===== src/rtl/regfile_wr_arbiter.sv =====
// Round-robin arbiter for the register-file write port, with bounded locked bursts.
// Optional: define REG0_PROTECT_EN to suppress write_enable for writes targeting r0.
module regfile_wr_arbiter #(
    parameter int NUM_REQ  = 4,
    parameter int MAX_LOCK = 4
) (
    input  logic                 clk,
    input  logic                 rst_n,
    input  logic [NUM_REQ-1:0]   req,
    input  logic [NUM_REQ-1:0]   req_lock,
    input  logic [NUM_REQ*4-1:0] req_addr,
    input  logic [NUM_REQ*8-1:0] req_data,
    output logic [NUM_REQ-1:0]   gnt,
    output logic                 write_enable,
    output logic [3:0]           write_reg,
    output logic [7:0]           write_data,
    output logic                 busy
);
    localparam int PW = (NUM_REQ > 1) ? $clog2(NUM_REQ) : 1;
    localparam logic [3:0] LOCK_LAST = 4'(MAX_LOCK - 1);

    localparam logic [1:0] S_IDLE  = 2'd0;
    localparam logic [1:0] S_GRANT = 2'd1;
    localparam logic [1:0] S_LOCK  = 2'd2;

    logic [1:0]         state, state_nxt;
    logic [3:0]         lock_cnt, cnt_nxt;
    logic [PW-1:0]      rr_ptr, holder, rr_win, cand, g_idx;
    logic [NUM_REQ-1:0] elig;
    logic               rr_vld, hold_lock, lock_go, g_vld, we_nxt;

    logic [3:0] addr_a [NUM_REQ];
    logic [7:0] data_a [NUM_REQ];

    for (genvar i = 0; i < NUM_REQ; i++) begin : g_unpack
        assign addr_a[i] = req_addr[4*i +: 4];
        assign data_a[i] = req_data[8*i +: 8];
    end

    assign busy = (state != S_IDLE);

    always_comb begin
        hold_lock = req[holder] & req_lock[holder];
        // The requester on the output this cycle has stale inputs; skip it.
        elig = req;
        if (state != S_IDLE)
            elig[holder] = 1'b0;

        rr_vld = 1'b0;
        rr_win = '0;
        cand   = '0;
        for (int k = 0; k < NUM_REQ; k++) begin
            cand = PW'((int'(rr_ptr) + k) % NUM_REQ);
            if (!rr_vld && elig[cand]) begin
                rr_vld = 1'b1;
                rr_win = cand;
            end
        end

        lock_go = hold_lock &&
                  ((state == S_GRANT && MAX_LOCK > 1) ||
                   (state == S_LOCK  && lock_cnt < LOCK_LAST));

        g_vld     = 1'b0;
        g_idx     = '0;
        state_nxt = S_IDLE;
        cnt_nxt   = '0;
        if (lock_go) begin
            g_vld     = 1'b1;
            g_idx     = holder;
            state_nxt = S_LOCK;
            cnt_nxt   = (state == S_GRANT) ? 4'd1 : lock_cnt + 4'd1;
        end else if (rr_vld) begin
            g_vld     = 1'b1;
            g_idx     = rr_win;
            state_nxt = S_GRANT;
        end

`ifdef REG0_PROTECT_EN
        we_nxt = g_vld && (addr_a[g_idx] != 4'd0);
`else
        we_nxt = g_vld;
`endif
    end

    always_ff @(posedge clk or negedge rst_n) begin
        if (!rst_n) begin
            state        <= S_IDLE;
            lock_cnt     <= '0;
            rr_ptr       <= '0;
            holder       <= '0;
            gnt          <= '0;
            write_enable <= 1'b0;
            write_reg    <= '0;
            write_data   <= '0;
        end else begin
            state        <= state_nxt;
            lock_cnt     <= cnt_nxt;
            gnt          <= g_vld ? (NUM_REQ'(1) << g_idx) : '0;
            write_enable <= we_nxt;
            write_reg    <= g_vld ? addr_a[g_idx] : 4'd0;
            write_data   <= g_vld ? data_a[g_idx] : 8'd0;
            if (g_vld) begin
                holder <= g_idx;
                rr_ptr <= (g_idx == PW'(NUM_REQ - 1)) ? '0 : g_idx + PW'(1);
            end
        end
    end
endmodule


===== config.mk =====
export PLATFORM = asap7
export DESIGN_NAME = regfile_wr_arbiter
export DESIGN_NICKNAME = d
export VERILOG_FILES = /design/src/rtl/regfile_wr_arbiter.sv
export SDC_FILE = /design/constraint.sdc
export NUM_CORES = 1
export LEC_CHECK = 0
export BUFFER_PORTS_ARGS = -buffer_cell BUFx2_ASAP7_75t_R
export CAP_MARGIN = 40
export CORE_MARGIN = 2
export CORE_UTILIZATION = 54
export CORNER = TC
export DETAILED_ROUTE_END_ITERATION = 6
export GPL_ROUTABILITY_DRIVEN = 0
export PLACE_DENSITY_LB_ADDON = 0.1
export SYNTH_ARGS = -nofsm -noshare
export SYNTH_HDL_FRONTEND = slang
export SYNTH_SLANG_ARGS = --single-unit

===== constraint.sdc =====
# times in ps, capacitances in fF
create_clock -name clk -period 810 [get_ports clk]
set_input_delay 121.5 -clock clk [delete_from_list [all_inputs] [get_ports clk]]
set_output_delay 121.5 -clock clk [all_outputs]
set_load 2 [all_outputs]

==> results.sh, run 1 <==
export IMPL_synth_top_cell_area_share_pct=38.55
export IMPL_power_switching_w=0.0001362
export IMPL_core_area_um2=43.04
export IMPL_ys_ff_latch=25
export IMPL_finalPower_w=0.0003158
export IMPL_p_clk_share_pct=4.9
export IMPL_top_layer="M5"
export IMPL_synthFlopType="DFFASRHQNx1"
export IMPL_fin_nets=337
export IMPL_drive_gt1_share_pct=42.81
export IMPL_pwr_share_comb_pct=71.3
export IMPL_seqPwrFrac_pct=23.8
export IMPL_fin_crit_sh_pct=64.47
export IMPL_yosysUniqueCellTypes=29
export IMPL_drtIter0Drc=34
export IMPL_wl_m2_um=210
export IMPL_m3_length_um=234
export IMPL_synthMostInstantiatedCell="AO21x1"
export IMPL_cts_root_buf="BUFx2"
export IMPL_arrival_ps=555
export IMPL_finalCriticalPeriod_ps=522.2
export IMPL_cts_tree="done"
export IMPL_ir_drop_mv=2.422
export IMPL_p_per_area_nw_per_um2=9977
export IMPL_postSynth_asyncResetShare_pct=100.0
export IMPL_drtPass1Iterations=4
export IMPL_wl_per_cell_um=1.801
export IMPL_finalSetupTns_ps=0
export IMPL_dp_final_hpwl_um=497.2
export IMPL_critPathKind="reg2reg"
export IMPL_cp_required_ps=842
export IMPL_synth_top_area_cell="DFFASRHQNx1"
export IMPL_grt_use_total_pct=6.010
export IMPL_vias_per_cell=6.221
export IMPL_cap_violations=0
export IMPL_drv_slew=0
export IMPL_grt_pass1_wl_um=895
export IMPL_netlist_area_um2=24.58
export IMPL_critPathMaxFanout=28
export IMPL_crit_path_end_kind="register"
export IMPL_holdWs_ps=70.91
export IMPL_die_x_um=10.75
export IMPL_fin_skew_ps=4.207
export IMPL_grt_pass1_vias=1799
export IMPL_p_int_w=0.0001795
export IMPL_numCtsBuffers=3
export IMPL_rsz0062_at_grt="false"
export IMPL_num_antenna_cells=0
export IMPL_htree_levels=1
export IMPL_clk_latency_ps=48
export IMPL_row_count=24
export IMPL_relSlewSlack_pct=40.66
export IMPL_wl_um=587
export IMPL_max_freq_ghz=1.915
export IMPL_clockBufferDepth=2
export IMPL_leakage_nw=20.32
export IMPL_status="complete, no violations"
export IMPL_setup_viol=0
export IMPL_postRouteAntennaNets=0
export IMPL_area_growth_syn_to_layout_pct=28.77
export IMPL_dieArea_um2=115.5
export IMPL_cts_setup_buffers=0
export IMPL_vias=2028
export IMPL_ioPinCount=76
export IMPL_drc=0
export IMPL_io_buffers=75
export IMPL_synth_common_cells="AO21x1, AND3x1, DFFASRHQNx1, INVx1, AO22x2"
export IMPL_cts_hold_buffers=0
export IMPL_swShare_pct=43.14
export IMPL_dr_wl_m4_um=82
export IMPL_ys_top_cells_by_area="DFFASRHQNx1, AO21x1, AND3x1"
export IMPL_finalHoldViolations=0
export IMPL_ctsResizeCount=0
export IMPL_initial_core_util_pct=57.11
export IMPL_dieHeight_um=10.75
export IMPL_overflow=0
export IMPL_clock_sinks=25
export IMPL_clk_pin_slew_worst_paths_ps=40
export IMPL_grt_max_degree=29
export IMPL_cp_start_kind="register"
export IMPL_largest_reg_flops=8
export IMPL_stdcell_area_um2=31.65
export IMPL_worst_pin_slew_ps=189.9
export IMPL_placed_cell_area_um2=31.36
export IMPL_ys_seq_area_share_pct=38.55
export IMPL_ys_warn_count=1
export IMPL_netlist_instances=186
export IMPL_syn_area_per_cell_um2=0.1322
export IMPL_hold_class="reg2reg"
[layout make-up]
| cell class | instances | area, µm² |
|---|---|---|
| multi-input cells | 121 | 12.63 |
| fillers | 245 | 11.39 |
| flip-flops and latches | 25 | 9.477 |
| repair buffers | 75 | 5.468 |
| well taps | 48 | 1.400 |
| inverters | 28 | 1.298 |
| tie cells | 25 | 1.094 |
| clock buffers | 4 | 0.2916 |
[routing by layer]
layer | track usage, % | vias up
M1 | - | 810
M2 | 13.62 | 1009
M3 | 9.560 | 169
M4 | 2.599 | 40
M5 | 4.176 | 0
M6 | 0 | 0
M7 | 0 | -
[power groups by stage]
stage               sequential [W]  clock (W)  combinational (W)
floorplan                0.0000710          0           0.000216
global placement         0.0000766          0           0.000224
detailed placement       0.0000767          0           0.000226
CTS                      0.0000753  0.0000153           0.000226
global route             0.0000765  0.0000162           0.000237
finish                   0.0000752  0.0000153           0.000225
[cell families after synthesis]
kind of cell	after synthesis	share of synthesized area [%]
buffers and inverters	39	9.905
AOI/OAI and AO/OA	67	31.20
DFF	25	38.55
other	1	0.1779
xor gates and xnor gates	1	0.6524
and+or+nand+nor	53	19.51
[placed cells by master (no fill, tap or decap), types with 5 or more instances in the layout]
cell / Yosys / layout
AO22x2: 12 / 12
DFFASRHQNx1: 25 / 25
INVx1: 25 / 25
TIEHIx1: 1 / 25
AND2x2: 7 / 7
NOR2x1: 5 / 5
AO21x1: 32 / 32
OA211x2: 6 / 6
AND3x1: 26 / 26
BUFx2: 4 / 79
OA21x2: 6 / 6
OR3x1: 6 / 6
[worst max-delay path, stage by stage (launching register included)]
cell and delay, ps:
DFFASRHQNx1 104, AO21x1 47, OA21x2 39, AO21x1 24
AO32x1 29, OR4x1 104, NAND2x2 94, AO21x1 36
AO22x2 24
[worst paths after layout]
kind / end / depth (start not counted) / startpoint / slack [ps]
worst max-delay path: write_data[2]$_DFF_PN0_ / 8 / holder[1]$_DFFE_PN0P_ / 288
worst min-delay path: rr_ptr[0]$_DFFE_PN0P_ / 1 / rr_ptr[0]$_DFFE_PN0P_ / 71
worst max register to register: write_data[2]$_DFF_PN0_ / 8 / holder[1]$_DFFE_PN0P_ / 288
worst min register to register: rr_ptr[0]$_DFFE_PN0P_ / 1 / rr_ptr[0]$_DFFE_PN0P_ / 71
max in group asynchronous: state[1]$_DFF_PN0_ / 1 / rst_n / 701
min in group asynchronous: write_reg[0]$_DFF_PN0_ / 1 / rst_n / 81
[stage by stage]
stage	setup WS (ps)	utilization, %	std cells
after floorplan	419.3	-	210
after global placement	289.7	72.87	322
after detailed placement	286.5	72.87	322
after CTS	287.6	73.54	326
after global routing	264.6	73.54	326
final	287.8	73.54	326
No activity file was read; power rests on OpenSTA's default activity.
==> run 2, diff against run 1 <==
--- a/config.mk
+++ b/config.mk
@@ -5,10 +5,11 @@
 export SDC_FILE = /design/constraint.sdc
 export NUM_CORES = 1
 export LEC_CHECK = 0
+export ABC_AREA = 1
 export BUFFER_PORTS_ARGS = -buffer_cell BUFx2_ASAP7_75t_R
 export CAP_MARGIN = 40
 export CORE_MARGIN = 2
-export CORE_UTILIZATION = 54
+export CORE_UTILIZATION = 49
 export CORNER = TC
 export DETAILED_ROUTE_END_ITERATION = 6
 export GPL_ROUTABILITY_DRIVEN = 0
==> constraint.sdc (replaced) <==
# times in ps, capacitances in fF
create_clock -name clk -period 420 [get_ports clk]
set_input_delay 63 -clock clk [delete_from_list [all_inputs] [get_ports clk]]
set_output_delay 63 -clock clk [all_outputs]
set_load 2 [all_outputs]
==> results.sh, run 2 <==
export IMPL_status="complete, no violations"
export IMPL_clockBufferDepth=2
export IMPL_wl_per_cell_um=1.626
export IMPL_final_cell_mix="INVx1, BUFx2, NOR2x1"
export IMPL_synth_top_cell_area_share_pct=26.55
export IMPL_arrival_ps=439
export IMPL_fin_crit_sh_pct=96.72
export IMPL_cts_hold_buffers=0
export IMPL_placed_cell_area_um2=42.63
export IMPL_yosysUniqueCellTypes=30
export IMPL_synth_top_area_cell="DFFASRHQNx1"
export IMPL_dieHeight_um=12.53
export IMPL_globalRoute_busiestLayer="M2"
export IMPL_cts_tree="done"
export IMPL_cts_root_buf="BUFx2"
export IMPL_clk_pin_slew_worst_paths_ps=49
export IMPL_crit_path_cell_trace="NOR2x2 > AOI21x1 > NAND2x1 > INVx1 > OAI21x1 > NAND2x1 > NAND2x1 > AOI21x1 > OAI21x1 > BUFx10 > NOR2x1 > OAI21x1 > AOI21x1"
export IMPL_dp_final_hpwl_um=649.8
export IMPL_row_count=31
export IMPL_numCtsBuffers=3
export IMPL_stdcell_area_um2=43.42
export IMPL_wl_um=779
export IMPL_ys_warn_count=1
export IMPL_fin_nets=476
export IMPL_area_growth_syn_to_layout_pct=21.65
export IMPL_dp_cells=471
export IMPL_num_antenna_cells=0
export IMPL_rsz0062_at_grt="false"
export IMPL_grt_max_degree=26
export IMPL_cp_slowest_cell="DFFASRHQNx1"
export IMPL_syn_area_per_cell_um2=0.1115
export IMPL_core_area_um2=70.96
export IMPL_clk_latency_ps=53
export IMPL_clock_sinks=25
export IMPL_vias=2706
export IMPL_drv_slew=0
export IMPL_critPathTopFamily="compound AO/OA/AOI/OAI gates"
export IMPL_netlist_area_um2=35.69
export IMPL_ys_top_cells_by_area="DFFASRHQNx1, AOI21x1, OAI21x1"
export IMPL_finalSetupTns_ps=0
export IMPL_final_common_cell="INVx1"
export IMPL_ioPinCount=76
export IMPL_vias_per_cell=5.649
export IMPL_grt_pass1_wl_um=1244
export IMPL_drtPass1Iterations=4
export IMPL_grt_use_total_pct=6.056
export IMPL_overflow=0
export IMPL_dieArea_um2=157.1
export IMPL_stdcell_count=479
export IMPL_cp_required_ps=453
export IMPL_io_buffers=75
export IMPL_gr_usage_m3_pct=11.00
export IMPL_postSynth_asyncResetShare_pct=100.0
export IMPL_largest_reg_flops=8
export IMPL_grtUsagem4_pct=1.916
export IMPL_drive_gt1_share_pct=26.62
export IMPL_worst_pin_slew_ps=112.4
export IMPL_netlist_instances=320
export IMPL_critPathMaxFanout=24
export IMPL_drc=0
export IMPL_relSlewSlack_pct=64.89
export IMPL_critPathKind="reg2reg"
export IMPL_drtIter0Drc=59
export IMPL_synthMostInstantiatedCell="INVx1"
export IMPL_synthFlopType="DFFASRHQNx1"
export IMPL_m2_usage_pct=13.16
export IMPL_max_freq_ghz=2.462
export IMPL_critPathBufInv=2
export IMPL_fill_cells=443
export IMPL_finalCriticalPeriod_ps=406.2
export IMPL_fin_skew_ps=6.384
export IMPL_grt_pass1_vias=2608
export IMPL_ys_ff_latch=25
export IMPL_cap_violations=0
export IMPL_hold_class="in2async"
export IMPL_htree_levels=1
export IMPL_finalHoldViolations=0
export IMPL_cp_start_kind="register"
export IMPL_synth_common_cells="INVx1, NOR2x1, AOI21x1, OAI21x1, NAND2x1"
export IMPL_crit_path_end_kind="register"
export IMPL_setup_viol=0
export IMPL_ys_seq_area_share_pct=26.55
export IMPL_postRouteAntennaNets=0
export IMPL_max_stage_delay_ps=103
export IMPL_die_x_um=12.53
export IMPL_initial_core_util_pct=50.30
## run 2: metrics by stage
stage	setup slack [ps]	hold WS [ps]	utilization [%]
detailed placement	8.952	72.35	60.08
floorplan	50.17	41.84	-
global route	0.3003	20.10	61.19
finish	13.76	16.88	61.19
CTS	0.6929	20.47	60.51
global placement	9.772	72.62	60.08
## run 2: routing by layer
| layer | routed length (µm) | up-vias | share of wire, % |
|---|---|---|---|
| M7 | 0 | - | 0 |
| M4 | 65 | 53 | 8.3 |
| M2 | 284 | 1383 | 36 |
| M6 | 0 | 0 | 0 |
| M1 | - | 1132 | - |
| M5 | 96 | 0 | 12 |
| M3 | 333 | 138 | 43 |
## run 2: cell type report
class	count	area (µm²)	area share, %
timing repair buffer	84	6.371	14.67
clock buffer	3	0.2187	0.5037
tie	25	1.094	2.518
tap	62	1.808	4.164
sequential	25	9.477	21.83
inverter	85	3.849	8.865
multi-input combinational	194	20.51	47.25
clock inverter	1	0.08748	0.2015
## run 2: cell families after synthesis
family / count (synthesis) / share of synthesized area (%)
other cells: 1 / 0.1225
compound gates: 95 / 31.25
simple gates: 97 / 25.37
flops: 25 / 26.55
xor+xnor: 1 / 0.4493
buf+inv: 101 / 16.26
## run 2: final timing paths
kind,start,end,slack [ps],depth (start not counted)
max in group asynchronous,rst_n,write_reg[2]$_DFF_PN0_,372,1
hold reg to reg,lock_cnt[1]$_DFF_PN0_,lock_cnt[1]$_DFF_PN0_,70,2
min in group clk,req_data[15],write_data[7]$_DFF_PN0_,41,5
setup / recovery,holder[0]$_DFFE_PN0P_,write_reg[1]$_DFF_PN0_,14,13
setup reg to reg,holder[0]$_DFFE_PN0P_,write_reg[1]$_DFF_PN0_,14,13
hold / removal,rst_n,write_data[5]$_DFF_PN0_,17,1
## run 2: repair_timing
action                                  in CTS  in global routing
gates resized for setup                      0                  3
setup buffers                                0                  3
endpoints found under the setup margin       0                 14
Power of run 2 is left out: the tool's default activity adds up to more than one toggle a clock period on the data nets, which glitch-free logic cannot reach.
==> run 3, diff against run 2 <==
--- a/config.mk
+++ b/config.mk
@@ -14,6 +14,7 @@
 export DETAILED_ROUTE_END_ITERATION = 6
 export GPL_ROUTABILITY_DRIVEN = 0
 export PLACE_DENSITY_LB_ADDON = 0.1
+export REMOVE_ABC_BUFFERS = 1
 export SYNTH_ARGS = -nofsm -noshare
 export SYNTH_HDL_FRONTEND = slang
 export SYNTH_SLANG_ARGS = --single-unit
==> results.sh, run 3 (same netlist as run 2, synthesis figures left out) <==
export IMPL_status="complete, no violations"
export IMPL_crit_path_end_kind="register"
export IMPL_vias_per_cell=5.600
export IMPL_arrival_ps=431
export IMPL_drtPass1Iterations=3
export IMPL_drtIter0Drc=25
export IMPL_grt_use_total_pct=6.127
export IMPL_fin_nets=477
export IMPL_worst_pin_slew_ps=133.8
export IMPL_grt_pass1_vias=2842
export IMPL_grt_pass1_wl_um=1255
export IMPL_drive_gt1_share_pct=26.56
export IMPL_num_antenna_cells=0
export IMPL_cp_slowest_cell="DFFASRHQNx1"
export IMPL_area_growth_syn_to_layout_pct=21.81
export IMPL_vias=2688
export IMPL_dp_cells=475
export IMPL_row_count=31
export IMPL_crit_top_cell="AOI21x1"
export IMPL_fin_skew_ps=5.147
export IMPL_relSlewSlack_pct=58.20
export IMPL_postRouteAntennaNets=0
export IMPL_wl_per_cell_um=1.594
export IMPL_initial_core_util_pct=50.30
export IMPL_dp_final_hpwl_um=648
export IMPL_max_freq_ghz=2.497
export IMPL_drv_slew=0
export IMPL_stdcell_count=480
export IMPL_htree_levels=1
export IMPL_clk_pin_slew_worst_paths_ps=44
export IMPL_final_common_cell="INVx1"
export IMPL_io_buffers=75
export IMPL_critPathMaxFanout=24
export IMPL_numCtsBuffers=3
export IMPL_largest_reg_flops=8
export IMPL_final_cell_mix="INVx1, BUFx2, NOR2x1"
export IMPL_dieArea_um2=157.1
export IMPL_fin_crit_sh_pct=95.36
export IMPL_max_stage_delay_ps=64
export IMPL_cts_root_buf="BUFx2"
export IMPL_setup_viol=0
export IMPL_rsz0062_at_grt="false"
export IMPL_clk_latency_ps=51
export IMPL_cp_required_ps=451
export IMPL_cts_tree="done"
export IMPL_wl_um=765
export IMPL_cp_startpoint="holder[1]$_DFFE_PN0P_"
export IMPL_clockBufferDepth=2
export IMPL_hold_class="in2async"
export IMPL_critPathKind="reg2reg"
export IMPL_cp_start_kind="register"
export IMPL_core_area_um2=70.96
export IMPL_dieHeight_um=12.53
export IMPL_cap_violations=0
export IMPL_die_x_um=12.53
export IMPL_r2r_start="holder[1]$_DFFE_PN0P_"
export IMPL_clock_sinks=25
export IMPL_drc=0
export IMPL_crit_path_cell_trace="BUFx3 > INVx3 > NOR2x1 > AOI21x1 > NOR2x1 > OAI21x1 > NAND2x1 > NAND2x1 > AOI21x1 > INVx2 > NAND2x2 > AOI21x1 > OAI21x1 > AOI21x1"
export IMPL_finalCriticalPeriod_ps=400.5
export IMPL_grt_max_degree=26
export IMPL_ioPinCount=76
export IMPL_finalHoldViolations=0
export IMPL_overflow=0
[run 3: changes by cell type in the layout (fill, tap and decap cells not counted)]
cell	before	now
INVx1	80	81
BUFx2	78	79
NAND2x2	4	3
BUFx10	1	0
BUFx6f	0	3
INVx4	2	1
INVx2	2	1
[run 3: layer usage]
layer / wire length, µm / track usage [%]
M7: 0 / 0
M6: 0 / 0
M5: 83 / 3.242
M4: 71 / 2.615
M3: 346 / 12.13
M2: 264 / 12.04
[run 3: worst paths after layout]
check	cells past startpoint	slack, ps	end
max in group asynchronous	1	369	gnt[1]$_DFF_PN0_
min	1	20	write_data[3]$_DFF_PN0_
max reg2reg	14	19	write_data[7]$_DFF_PN0_
max	14	19	write_data[7]$_DFF_PN0_
min reg2reg	2	70	lock_cnt[1]$_DFF_PN0_
min in group clk	5	42	write_data[0]$_DFF_PN0_
[run 3: metrics by stage]
stage / cell area (µm²) / setup TNS, ps / hold slack (ps) / util [%] / setup WS, ps
detailed placement: 43.04 / 0 / 72.29 / 60.65 / 12.35
global placement: 43.04 / 0 / 71.62 / 60.65 / 16.80
global route: 43.48 / 0 / 22.74 / 61.27 / 3.198
finish: 43.48 / 0 / 19.73 / 61.27 / 19.50
floorplan: 34.77 / -2051 / 41.84 / - / -122.4
CTS: 43.33 / 0 / 23.09 / 61.06 / 5.395
[run 3: worst max-delay path: cells and delay by family, from the launching register on]
kind | cells | cell delay (ps)
buffers and inverters | 3 | 61
flip-flops | 1 | 64
AO/OA/AOI/OAI | 6 | 124
AND/OR/NAND/NOR | 5 | 125
[run 3: area by class of cell]
type,instances,area [µm²]
Clock buffer,4,0.2916
Fill cell,445,27.48
Inverter,85,3.835
Multi-Input combinational cell,193,20.37
Sequential cell,25,9.477
Tap cell,62,1.808
Tie cell,25,1.094
Timing Repair Buffer,86,6.605
[run 3: what timing repair did]
item	4_1_cts	5_1_grt
setup buffers	0	1
hold buffers	0	0
setup endpoints to repair	0	15
gates resized for setup	0	0
Power of run 3 is left out for the same reason.
